===== src/rtl/uart_tx.sv =====
// uart_tx: UART transmitter. It accepts one DATA_BITS-wide word over a valid/ready
// handshake and shifts it out LSB-first as a frame: start bit, data bits,
// optional even-parity bit, then stop bit.
// Optional feature macro: UART_TX_PARITY_EN. When it is defined, an even-parity
// bit is sent after the data bits.
// tx is registered and is set to its idle level by the asynchronous reset.
// tx_ready and tx_busy are decoded directly from the state register.
module uart_tx #(
  parameter int unsigned CLKS_PER_BIT = 868,
  parameter int unsigned DATA_BITS    = 8
) (
  input  logic                 clk,
  input  logic                 async_reset_n,
  input  logic [DATA_BITS-1:0] tx_data,
  input  logic                 tx_valid,
  output logic                 tx_ready,
  output logic                 tx,
  output logic                 tx_busy
);

  localparam int unsigned BAUD_W = (CLKS_PER_BIT > 1) ? $clog2(CLKS_PER_BIT) : 1;
  localparam int unsigned BIT_W  = $clog2(DATA_BITS + 1);

  localparam logic [BAUD_W-1:0] BAUD_LAST = BAUD_W'(CLKS_PER_BIT - 1);
  localparam logic [BIT_W-1:0]  BIT_LAST  = BIT_W'(DATA_BITS - 1);

`ifdef UART_TX_PARITY_EN
  typedef enum logic [2:0] {
    ST_IDLE   = 3'd0,
    ST_START  = 3'd1,
    ST_DATA   = 3'd2,
    ST_PARITY = 3'd3,
    ST_STOP   = 3'd4
  } state_e;
`else
  typedef enum logic [1:0] {
    ST_IDLE  = 2'd0,
    ST_START = 2'd1,
    ST_DATA  = 2'd2,
    ST_STOP  = 2'd3
  } state_e;
`endif

  state_e                state_q, state_d;
  logic [BAUD_W-1:0]     baud_q, baud_d;
  logic [BIT_W-1:0]      bit_q, bit_d;
  logic [DATA_BITS-1:0]  shift_q, shift_d;
  logic                  tx_q, tx_d;
  logic                  baud_last;
`ifdef UART_TX_PARITY_EN
  logic                  parity_q, parity_d;
`endif

  // Ready and busy are plain decodes of the current state
  assign tx_ready = (state_q == ST_IDLE);
  assign tx_busy  = (state_q != ST_IDLE);
  assign tx       = tx_q;

  // Next-state logic. tx_d is the line level of the next state, so the line
  // changes on the same edge as the state transition.
  always_comb begin
    state_d   = state_q;
    baud_d    = baud_q;
    bit_d     = bit_q;
    shift_d   = shift_q;
`ifdef UART_TX_PARITY_EN
    parity_d  = parity_q;
`endif
    tx_d      = 1'b1;
    baud_last = (baud_q == BAUD_LAST);

    case (state_q)
      ST_IDLE: begin
        if (tx_valid && tx_ready) begin
          shift_d  = tx_data;
`ifdef UART_TX_PARITY_EN
          parity_d = ^tx_data;
`endif
          baud_d   = '0;
          bit_d    = '0;
          state_d  = ST_START;
        end
      end
      ST_START: begin
        if (baud_last) begin
          baud_d  = '0;
          state_d = ST_DATA;
        end else begin
          baud_d = baud_q + BAUD_W'(1);
        end
      end
      ST_DATA: begin
        if (baud_last) begin
          baud_d  = '0;
          bit_d   = bit_q + BIT_W'(1);
          shift_d = shift_q >> 1;
          if (bit_q == BIT_LAST) begin
`ifdef UART_TX_PARITY_EN
            state_d = ST_PARITY;
`else
            state_d = ST_STOP;
`endif
          end
        end else begin
          baud_d = baud_q + BAUD_W'(1);
        end
      end
`ifdef UART_TX_PARITY_EN
      ST_PARITY: begin
        if (baud_last) begin
          baud_d  = '0;
          state_d = ST_STOP;
        end else begin
          baud_d = baud_q + BAUD_W'(1);
        end
      end
`endif
      ST_STOP: begin
        if (baud_last) begin
          baud_d  = '0;
          state_d = ST_IDLE;
        end else begin
          baud_d = baud_q + BAUD_W'(1);
        end
      end
      default: begin
        baud_d  = '0;
        bit_d   = '0;
        state_d = ST_IDLE;
      end
    endcase

    // Line level presented while in the next state
    case (state_d)
      ST_IDLE:   tx_d = 1'b1;
      ST_START:  tx_d = 1'b0;
      ST_DATA:   tx_d = shift_d[0];
`ifdef UART_TX_PARITY_EN
      ST_PARITY: tx_d = parity_q;
`endif
      ST_STOP:   tx_d = 1'b1;
      default:   tx_d = 1'b1;
    endcase
  end

  // State and datapath registers; reset forces the line idle immediately
  always_ff @(posedge clk or negedge async_reset_n) begin
    if (!async_reset_n) begin
      state_q  <= ST_IDLE;
      baud_q   <= '0;
      bit_q    <= '0;
      shift_q  <= '0;
      tx_q     <= 1'b1;
`ifdef UART_TX_PARITY_EN
      parity_q <= 1'b0;
`endif
    end else begin
      state_q  <= state_d;
      baud_q   <= baud_d;
      bit_q    <= bit_d;
      shift_q  <= shift_d;
      tx_q     <= tx_d;
`ifdef UART_TX_PARITY_EN
      parity_q <= parity_d;
`endif
    end
  end

endmodule


===== config.mk =====
export PLATFORM = asap7
export DESIGN_NAME = uart_tx
export DESIGN_NICKNAME = d
export VERILOG_FILES = /design/src/rtl/uart_tx.sv
export SDC_FILE = /design/constraint.sdc
export NUM_CORES = 1
export LEC_CHECK = 0
export BUFFER_PORTS_ARGS = -buffer_cell BUFx4_ASAP7_75t_R
export CAP_MARGIN = 10
export CORE_ASPECT_RATIO = 1.4
export CORE_MARGIN = 1
export CORE_UTILIZATION = 63
export CORNER = BC
export DETAILED_ROUTE_END_ITERATION = 12
export HOLD_SLACK_MARGIN = 15.0
export PLACE_DENSITY = 0.88
export SKIP_LAST_GASP = 1
export SYNTH_ARGS = -nofsm -noshare
export SYNTH_HDL_FRONTEND = slang
export SYNTH_SLANG_ARGS = --single-unit

===== constraint.sdc =====
# times in ps, capacitances in fF
create_clock -name clk -period 340 [get_ports clk]
set_clock_uncertainty 15 [all_clocks]
set_input_delay 34 -clock clk [delete_from_list [all_inputs] [get_ports clk]]
set_output_delay 34 -clock clk [all_outputs]
set_load 0.5 [all_outputs]

==> results.tsv, run 1 <==
stage	metric	value	unit
outcome	outcome	complete, no violations	
logic_synthesis	synthesis.area	20.0	µm²
cells_and_area	layout_common_cells	DFFASRHQNx1, TIEHIx1, INVx1, BUFx2, BUFx4	
global_routing	grt_max_degree	26	
clocking	cts_tree	built	
global_routing	grt.overflow.total	0	
critical_path	start_kind	flip-flop	
floorplanning	die_area	58.6	µm²
drt	wl_per_cell	1.46	µm
cells_and_area	syn_to_final_growth	23.6	%
drt	ant_nets	0	
clocking	root_buffer	BUFx2	
critical_path	critPathKind	flip-flop to flip-flop	
power_and_ir_drop	power.leakage	13.3	nW
critical_path	crit_required	347	ps
logic_synthesis	synth.area.top_cells	DFFASRHQNx1, AO21x1, OAI21x1, INVx1, OA21x2	
logic_synthesis	synth_top_area_cell	DFFASRHQNx1	
min_path	holdPathEnd	shift_q[0]$_DFF_PN0_	
timing	grt_setup_unrepaired	false	
place	placed_cell_area	23.5	µm²
logic_synthesis	ys_seq_area_share	47.4	%
clocking	cts-buffers-inserted	3	
critical_path	arrival	252	ps
timing	slew-limit-headroom	74.8	%
floorplanning	die_x	6.76	µm
place	dp_hpwl	265	µm
critical_path	r2r_end	bit_q[1]$_DFFE_PN0P_	
drt	routed_wl	348	µm
logic_synthesis	synth_comb_area_leader	compound AO/OA/AOI/OAI gates	
clocking	htree_levels	1	
critical_path	setup.worst_path.end_class	flip-flop	
timing	hold_violations	0	
timing	period_share	72.1	%
min_path	hp-start	tx_data[0]	
critical_path	worstSetupStartpoint	baud_q[5]$_DFFE_PN0P_	
place	numPortBuffers	13	
logic_synthesis	yosysTopAreaCellShare	47.4	%
min_path	whs_path_depth	3	
floorplanning	dieHeight	8.66	µm
critical_path	worstPathMaxFanout	10	
cells_and_area	nNetsFinal	202	
drt	drtIter0Drc	31	
drt	dr.pass1.iters	3	
cells_and_area	diodes	0	
logic_synthesis	synthSimpleGateAreaFrac	22.5	%
timing	tns	0	ps
cells_and_area	drive_gt1_share	30.5	%
clocking	clock_latency	36	ps
critical_path	rr_startpoint	baud_q[5]$_DFFE_PN0P_	
critical_path	r2r_cells	5	
power_and_ir_drop	power.density	5280	nW/µm²
global_routing	first_global_vias	1463	
timing	max_freq	4.08	GHz
floorplanning	core-area	30.4	µm²
place	gp_congestion	0.499	
critical_path	reg2reg_slack	95	ps
floorplanning	start_util	65.7	%
logic_synthesis	avgSynthCellArea	0.144	µm²
timing	period_needed	245	ps
min_path	hold_path.class	input pin to flip-flop	
timing	slew_viol_final	0	
logic_synthesis	synthAdderAreaFrac	0	%
flow_run	cap_viol_max_count	0	
clocking	postCtsSetupRepairBufs	0	
drt	via_per_inst	6.14	
global_routing	grtUsageTotal	7.76	%
timing	setup_violations	0	
drt	drc	0	
clocking	cts_buffer_depth	2	
global_routing	grt_pass1_wl	595	µm
cells_and_area	final_cell_area	24.7	µm²
logic_synthesis	ys_ff_latch	25	
clocking	cts.sinks	25	
logic_synthesis	synth_compound_area_share	22.6	%
floorplanning	io_pins	14	
logic_synthesis	yosys_warnings	1	
logic_synthesis	ys_types	30	
timing	tightest_slew	80.5	ps
floorplanning	num_rows	24	
logic_synthesis	synthCells	139	
power_and_ir_drop	vdd_drop_max	2.38	mV
clocking	clk_pin_slew	30	ps
logic_synthesis	synth_xor_area_share	0.802	%
drt	vias	1462	
-- flip-flops by register name, summed over array words and instances, names as in the netlist --
| register | cells |
|---|---|
| state_q | 2 |
| shift_q | 8 |
| baud_q | 10 |
| bit_q | 4 |
| tx | 1 |
-- metrics by stage --
| stage | cells | power (mW) | hold slack, ps | util (%) | worst slack [ps] |
|---|---|---|---|---|---|
| global route | 238 | 0.134 | 16.5 | 81.1 | 90.1 |
| floorplan | 163 | 0.0758 | -6.79 | - | 113 |
| detailed placement | 221 | 0.0824 | 25.5 | 77.1 | 102 |
| global placement | 221 | 0.0823 | 24.3 | 77.1 | 105 |
| finish | 238 | 0.130 | 17.0 | 81.1 | 94.8 |
| CTS | 238 | 0.131 | 17.5 | 81.1 | 97.2 |
-- synthesized netlist by cell type --
library cell,n
DFFASRHQNx1,25
INVx1,21
AO21x1,12
AND2x2,9
OAI21x1,9
OA21x2,8
NAND2x1,6
OR3x1,6
OR4x1,6
AO221x1,5
NOR2x1,5
AND3x1,3
OA211x2,3
OR5x1,3
NAND3x1,2
OR2x2,2
AND4x1,1
AO221x2,1
AO22x1,1
AO32x1,1
AOI21x1,1
BUFx2,1
BUFx3,1
BUFx6f,1
INVx2,1
NAND2x2,1
NOR2x2,1
OR2x4,1
TIEHIx1,1
XNOR2x2,1
-- worst max path at each step --
stage | to | cells after the start
after detailed placement | bit_q[1]$_DFFE_PN0P_ | 5
after CTS | bit_q[1]$_DFFE_PN0P_ | 5
after global routing | bit_q[1]$_DFFE_PN0P_ | 5
after global placement | bit_q[1]$_DFFE_PN0P_ | 5
final | bit_q[1]$_DFFE_PN0P_ | 5
after floorplan | bit_q[1]$_DFFE_PN0P_ | 7
-- power breakdown --
group	switching, mW	internal (mW)
Clock	0.0312	0.0158
Combinational	0.00658	0.00589
Sequential	0	0.0708
Total	0.0378	0.0925
-- cell type report --
cell class,count,area [µm²]
multi-input combinational,88,9.19
inverter,22,0.977
fill,144,5.74
timing repair buffer,26,2.27
tap,48,1.40
tie,25,1.09
sequential,25,9.48
clock buffer,4,0.292
-- cell families (layout without fill, tap and decap cells) --
| group | Yosys count | after routing |
|---|---|---|
| flip-flops | 25 | 25 |
| other | 1 | 25 |
| AO/OA/AOI/OAI | 41 | 41 |
| AND/OR/NAND/NOR | 46 | 46 |
| buffers and inverters | 25 | 52 |
| XOR/XNOR | 1 | 1 |
-- repair_timing --
action,in CTS,in global routing
gates resized for setup,0,0
endpoints found under the hold margin,34,0
hold buffers,13,0
-- routing by layer --
metal	GRT usage (%)	wire, µm	vias to the layer above
M3	18.3	204	93
M1	-	-	560
M2	14.7	106	794
M6	0	0	0
M5	2.46	12	0
M4	1.57	25	15
M7	0	0	-
-- critical path: stages (launching register included) --
cell and delay [ps]:
DFFASRHQNx1 60, OR4x1 34, OR4x1 50, OA21x2 34
OR4x1 31, OAI21x1 6
No activity file was read; power rests on OpenSTA's default activity.
==> run 2, diff against run 1 <==
--- a/config.mk
+++ b/config.mk
@@ -9,11 +9,11 @@
 export CAP_MARGIN = 10
 export CORE_ASPECT_RATIO = 1.4
 export CORE_MARGIN = 1
-export CORE_UTILIZATION = 63
+export CORE_UTILIZATION = 58
 export CORNER = BC
 export DETAILED_ROUTE_END_ITERATION = 12
 export HOLD_SLACK_MARGIN = 15.0
-export PLACE_DENSITY = 0.88
+export PLACE_DENSITY = 0.83
 export SKIP_LAST_GASP = 1
 export SYNTH_ARGS = -nofsm -noshare
 export SYNTH_HDL_FRONTEND = slang
==> constraint.sdc (replaced) <==
# times in ps, capacitances in fF
create_clock -name clk -period 230 [get_ports clk]
set_clock_uncertainty 15 [all_clocks]
set_input_delay 23 -clock clk [delete_from_list [all_inputs] [get_ports clk]]
set_output_delay 23 -clock clk [all_outputs]
set_load 0.5 [all_outputs]
==> run 2 against run 1 <==
  * Worst setup slack worse by 82 ps
  * Maximum frequency rose by 13%
  * Hold slack worse by 1.3 ps
  * Register-to-register slack lost 82 ps
  * Sequential power rose by 48%
  * Count of clock-buffer cells in the layout unchanged
  * Critical path depth is the same
  * Largest power group unchanged
  * Die area increased by 6.3%
  * Cell count up 9.2%
  * Combinational power is 78% higher
  * Global-route usage rose by 0.58 points
==> results.tsv, run 2 (synthesized netlist as in run 1, its figures left out) <==
stage	metric	value	unit
outcome	outcome	complete, no violations	
drt	vias	1532	
critical_path	crit_required	241	ps
global_routing	grt_pass1_wl	659	µm
cells_and_area	postLayoutCoreUtil	80.0	%
drt	routed_wl	401	µm
cells_and_area	largest_reg_flops	10	
place	gp_congestion	0.506	
drt	drtIter0Drc	23	
critical_path	worstPathMaxFanout	10	
timing	hold_violations	0	
timing	tns	0	ps
critical_path	critPathKind	flip-flop to flip-flop	
floorplanning	num_rows	25	
critical_path	path_cells	OR4x1, OR4x2, NOR2x2, AO221x2, OA21x2	
timing	max_freq	4.59	GHz
drt	wl_per_cell	1.54	µm
clocking	cts_buffer_depth	2	
floorplanning	die_area	62.3	µm²
clocking	clock_latency	38	ps
cells_and_area	nNetsFinal	222	
cells_and_area	largest_register	baud_q	
floorplanning	io_pins	14	
cells_and_area	final_cell_area	26.6	µm²
floorplanning	core-area	33.2	µm²
power_and_ir_drop	power.leakage	15.4	nW
clocking	cts-buffers-inserted	3	
global_routing	grt_max_degree	26	
timing	period_needed	218	ps
place	placed_cell_area	24.5	µm²
critical_path	cpPeakStageDelay	48	ps
timing	slew_viol_final	0	
global_routing	grtUsageTotal	8.34	%
critical_path	path_buf_inv	0	
timing	tightest_slew	78.5	ps
clocking	cts_tree	built	
critical_path	start_kind	flip-flop	
power_and_ir_drop	vdd_drop_max	3.76	mV
floorplanning	dieHeight	8.95	µm
place	numPortBuffers	13	
critical_path	setup.worst_path.end_class	flip-flop	
flow_run	cap_viol_max_count	0	
timing	slew-limit-headroom	75.5	%
timing	finalWorstSetupSlack	12.3	ps
drt	via_per_inst	5.89	
cells_and_area	syn_to_final_growth	32.8	%
drt	dr.pass1.iters	4	
clocking	htree_levels	1	
floorplanning	start_util	60.3	%
global_routing	first_global_vias	1507	
critical_path	cp_top_family	simple AND/OR/NAND/NOR gates	
drt	drc	0	
place	dp_hpwl	275	µm
drt	ant_nets	0	
min_path	hold_path.class	input pin to async pin	
cells_and_area	diodes	0	
timing	setup_violations	0	
power_and_ir_drop	power	0.226	mW
critical_path	arrival	228	ps
clocking	clk_pin_slew	32	ps
timing	period_share	94.6	%
cells_and_area	drive_gt1_share	37.6	%
power_and_ir_drop	power.density	8530	nW/µm²
clocking	cts.sinks	25	
floorplanning	die_x	6.96	µm
place	pre_cts_ws	13.5	ps
cells_and_area	layout_common_cells	DFFASRHQNx1, TIEHIx1, BUFx2, INVx1, BUFx4	
critical_path	slowest_stage	DFFASRHQNx1	
timing	grt_setup_unrepaired	false	
clocking	postCtsSetupRepairBufs	0	
global_routing	grt.overflow.total	0	
clocking	root_buffer	BUFx2	
cells_and_area	reg.largest.list	baud_q x10, shift_q x8, bit_q x4	
run 2: changes by cell type in the layout (fill, tap and decap cells not counted):
cell / delta
BUFx2: +8
BUFx12: +1
OR4x1: -1
OR4x2: +1
BUFx3: +11
run 2: final timing paths:
| kind | start | endpoint | slack [ps] | cells after the start |
|---|---|---|---|---|
| max | baud_q[5]$_DFFE_PN0P_ | tx$_DFF_PN1_ | 12 | 5 |
| min | async_reset_n | shift_q[1]$_DFFE_PN0P_ | 16 | 4 |
| max reg2reg | baud_q[5]$_DFFE_PN0P_ | tx$_DFF_PN1_ | 12 | 5 |
| min reg2reg | baud_q[9]$_DFFE_PN0P_ | baud_q[9]$_DFFE_PN0P_ | 26 | 1 |
| max in group asynchronous | async_reset_n | tx$_DFF_PN1_ | 145 | 4 |
| min in group clk | tx_data[0] | shift_q[0]$_DFF_PN0_ | 16 | 4 |
run 2: final cells by class:
| class | instances | area [µm²] |
|---|---|---|
| clock buffers | 4 | 0.452 |
| tie cells | 25 | 1.09 |
| fillers | 151 | 6.62 |
| repair buffers | 46 | 3.89 |
| inverters | 22 | 0.977 |
| well taps | 50 | 1.46 |
| multi-input cells | 88 | 9.20 |
| flip-flops and latches | 25 | 9.48 |
run 2: what timing repair did:
action / in CTS / in global routing
hold endpoints to repair: 39 / 0
hold buffers: 22 / 0
endpoints found under the setup margin: 0 / 1
gates resized for setup: 0 / 1
run 2: worst reg2reg max path, delay by kind of cell, from the launching register on:
family | cells | stage delay (ps)
and+or+nand+nor | 3 | 97
DFF | 1 | 48
AOI/OAI and AO/OA | 2 | 45
run 2: layer usage:
metal / GRT usage, % / wire length (µm) / up-vias
M7: 0 / 0 / -
M2: 14.7 / 126 / 836
M1: - / - / 600
M4: 1.25 / 25 / 11
M3: 21.2 / 238 / 85
M6: 0 / 0 / 0
M5: 2.53 / 10 / 0
run 2: through the flow:
| step | hold WS [ps] | instances |
|---|---|---|
| 4_1_cts | 15.7 | 260 |
| 3_5_place_dp | 16.9 | 234 |
| 6_report | 15.7 | 260 |
| 5_1_grt | 15.3 | 260 |
| 3_3_place_gp | 16.9 | 234 |
| 2_1_floorplan | -17.8 | 163 |
run 2: report_power, final:
| part | switching [mW] | total [mW] | internal [mW] |
|---|---|---|---|
| sequential | 0 | 0.105 | 0.105 |
| combinational | 0.0107 | 0.0223 | 0.0115 |
| clock | 0.0519 | 0.0994 | 0.0475 |
| total | 0.0627 | 0.226 | 0.164 |
==> run 3, diff against run 2 <==
==> constraint.sdc (replaced) <==
# times in ps, capacitances in fF
create_clock -name clk -period 225 [get_ports clk]
set_clock_uncertainty 15 [all_clocks]
set_input_delay 22.5 -clock clk [delete_from_list [all_inputs] [get_ports clk]]
set_output_delay 22.5 -clock clk [all_outputs]
set_load 0.5 [all_outputs]
==> run 3 against run 2 <==
  * Routed wire length decreased by 8.2%
  * Cell count down 1.2%
  * Via count fell by 3.0%
  * Sequential share of layout area grew 0.56 points
  * Worst setup slack lost 7.8 ps
  * Critical path type unchanged
  * Global-route usage shrank 0.67 points
  * Sequential power about the same
  * Register-to-register slack got worse by 8 ps
  * Critical endpoint is now bit_q[1]$_DFFE_PN0P_
  * Largest power group unchanged
==> results.tsv, run 3 (synthesized netlist as in run 1, its figures left out) <==
stage	metric	value	unit
outcome	outcome	complete, no violations	
cells_and_area	final_cell_area	26.1	µm²
drt	wl_m2	120	µm
drt	drtIter0Drc	24	
critical_path	crit_top_cell	OR4x1	
drt	routed_wl	368	µm
place	gp_congestion	0.490	
place	pre_cts_ws	2.13	ps
global_routing	first_global_vias	1449	
critical_path	cpPeakStageDelay	48	ps
floorplanning	start_util	60.3	%
clocking	postCtsSetupRepairBufs	0	
power_and_ir_drop	power.leakage	14.8	nW
timing	period_needed	220	ps
floorplanning	num_rows	25	
power_and_ir_drop	p_int	0.140	mW
cells_and_area	drive_gt1_share	36.7	%
global_routing	grtUsageTotal	7.67	%
clocking	cts_buffer_depth	2	
power_and_ir_drop	swShare	31.5	%
cells_and_area	multi_input_area	9.20	µm²
critical_path	path_cells	OR4x1, OR4x2, OA21x2, OR4x1, OAI21x1	
global_routing	gr-usage-m3	19.3	%
min_path	hold_path.class	input pin to async pin	
critical_path	crit_required	237	ps
timing	tightest_slew	84.0	ps
global_routing	grt_busiest_layer	M3	
timing	slew-limit-headroom	73.7	%
clocking	cts-buffers-inserted	3	
cells_and_area	largest_reg_flops	10	
drt	routed-wl-m3	217	µm
power_and_ir_drop	p_seq_share	52.4	%
critical_path	arrival	232	ps
power_and_ir_drop	vdd_drop_max	4.20	mV
cells_and_area	fillerInstances	163	
critical_path	path_buf_inv	0	
cells_and_area	largest_register	baud_q	
power_and_ir_drop	clkPwrFrac	36.7	%
timing	grt_setup_unrepaired	false	
floorplanning	core-area	33.2	µm²
global_routing	grt_max_degree	26	
critical_path	cp_top_family	simple AND/OR/NAND/NOR gates	
flow_run	cap_viol_max_count	0	
timing	period_share	98.0	%
drt	dr.pass1.iters	3	
timing	finalWorstSetupSlack	4.54	ps
critical_path	worstSetupStartpoint	baud_q[0]$_DFFE_PN0P_	
drt	vias	1486	
power_and_ir_drop	power.density	7820	nW/µm²
drt	via_per_inst	5.78	
critical_path	worstPathMaxFanout	10	
critical_path	slowest_stage	DFFASRHQNx1	
floorplanning	io_pins	14	
cells_and_area	finalNonFillerCells	257	
place	placed_cells	231	
power_and_ir_drop	power	0.204	mW
floorplanning	die_x	6.96	µm
global_routing	global_route.usage.m2	14.3	%
drt	wl_m4	23	µm
cells_and_area	syn_to_final_growth	30.8	%
critical_path	start_kind	flip-flop	
global_routing	grt.overflow.total	0	
clocking	cts_tree	built	
clocking	root_buffer	BUFx2	
critical_path	critPathKind	flip-flop to flip-flop	
drt	wl_per_cell	1.43	µm
cells_and_area	nNetsFinal	219	
drt	drc	0	
critical_path	rr_startpoint	baud_q[0]$_DFFE_PN0P_	
place	placed_cell_area	24.2	µm²
clocking	cts.sinks	25	
power_and_ir_drop	p_comb_share	10.9	%
cells_and_area	reg.largest.list	baud_q x10, shift_q x8, bit_q x4	
cells_and_area	seqCellArea	9.48	µm²
cells_and_area	diodes	0	
clocking	clock_latency	37	ps
place	numPortBuffers	13	
timing	hold_violations	0	
global_routing	grt_pass1_wl	623	µm
clocking	htree_levels	1	
global_routing	grt_use_m4	1.39	%
timing	setup_violations	0	
timing	tns	0	ps
power_and_ir_drop	p_sw	0.0643	mW
timing	slew_viol_final	0	
timing	max_freq	4.54	GHz
cells_and_area	layout_common_cells	DFFASRHQNx1, TIEHIx1, BUFx2, INVx1, BUFx4	
timing	whs	15.3	ps
drt	ant_nets	0	
floorplanning	die_area	62.3	µm²
place	dp_hpwl	267	µm
cells_and_area	postLayoutCoreUtil	78.8	%
critical_path	setup.worst_path.end_class	flip-flop	
floorplanning	dieHeight	8.95	µm
clocking	clk_pin_slew	33	ps
[run 3: cell types whose count changed in the layout (fill, tap and decap cells not counted)]
cell and delta:
BUFx12 -1, BUFx3 -3, INVx4 +1
[run 3: what timing repair did]
item	CTS	global route
setup endpoints to repair	1	0
hold endpoints to repair	39	0
hold buffers	22	0
resized for setup	1	0
[run 3: worst paths after layout]
kind	to	slack (ps)	cells after the start
min in group clk	shift_q[0]$_DFF_PN0_	17	4
max reg2reg	bit_q[1]$_DFFE_PN0P_	5	5
max in group asynchronous	tx$_DFF_PN1_	140	4
max	bit_q[1]$_DFFE_PN0P_	5	5
min	state_q[1]$_DFF_PN0_	15	4
min reg2reg	baud_q[9]$_DFFE_PN0P_	25	1
[run 3: area by class of cell]
| type | count | share of cell area [%] |
|---|---|---|
| sequential | 25 | 36.3 |
| tap | 50 | 5.58 |
| clock inverter | 1 | 0.335 |
| clock buffer | 3 | 0.837 |
| multi-input combinational | 88 | 35.2 |
| tie | 25 | 4.18 |
| inverter | 22 | 3.74 |
| timing repair buffer | 43 | 13.9 |
[run 3: power groups by stage]
stage	Combinational (mW)	Sequential, mW	Clock (mW)
final	0.0224	0.107	0.0749
after detailed placement	0.0140	0.111	0
after global placement	0.0139	0.111	0
after CTS	0.0219	0.107	0.0763
after floorplan	0.00402	0.111	0
after global routing	0.0235	0.107	0.0789
[run 3: layer usage]
metal  vias to the layer above  share of wire, %
M7                           -                 0
M6                           0                 0
M5                           0               1.6
M4                          10               6.3
M3                          71                59
M2                         811                33
M1                         594                 -
[run 3: worst min-delay path, delay by kind of cell]
| kind | cells | cell delay (ps) |
|---|---|---|
| buffers and inverters | 4 | 75 |
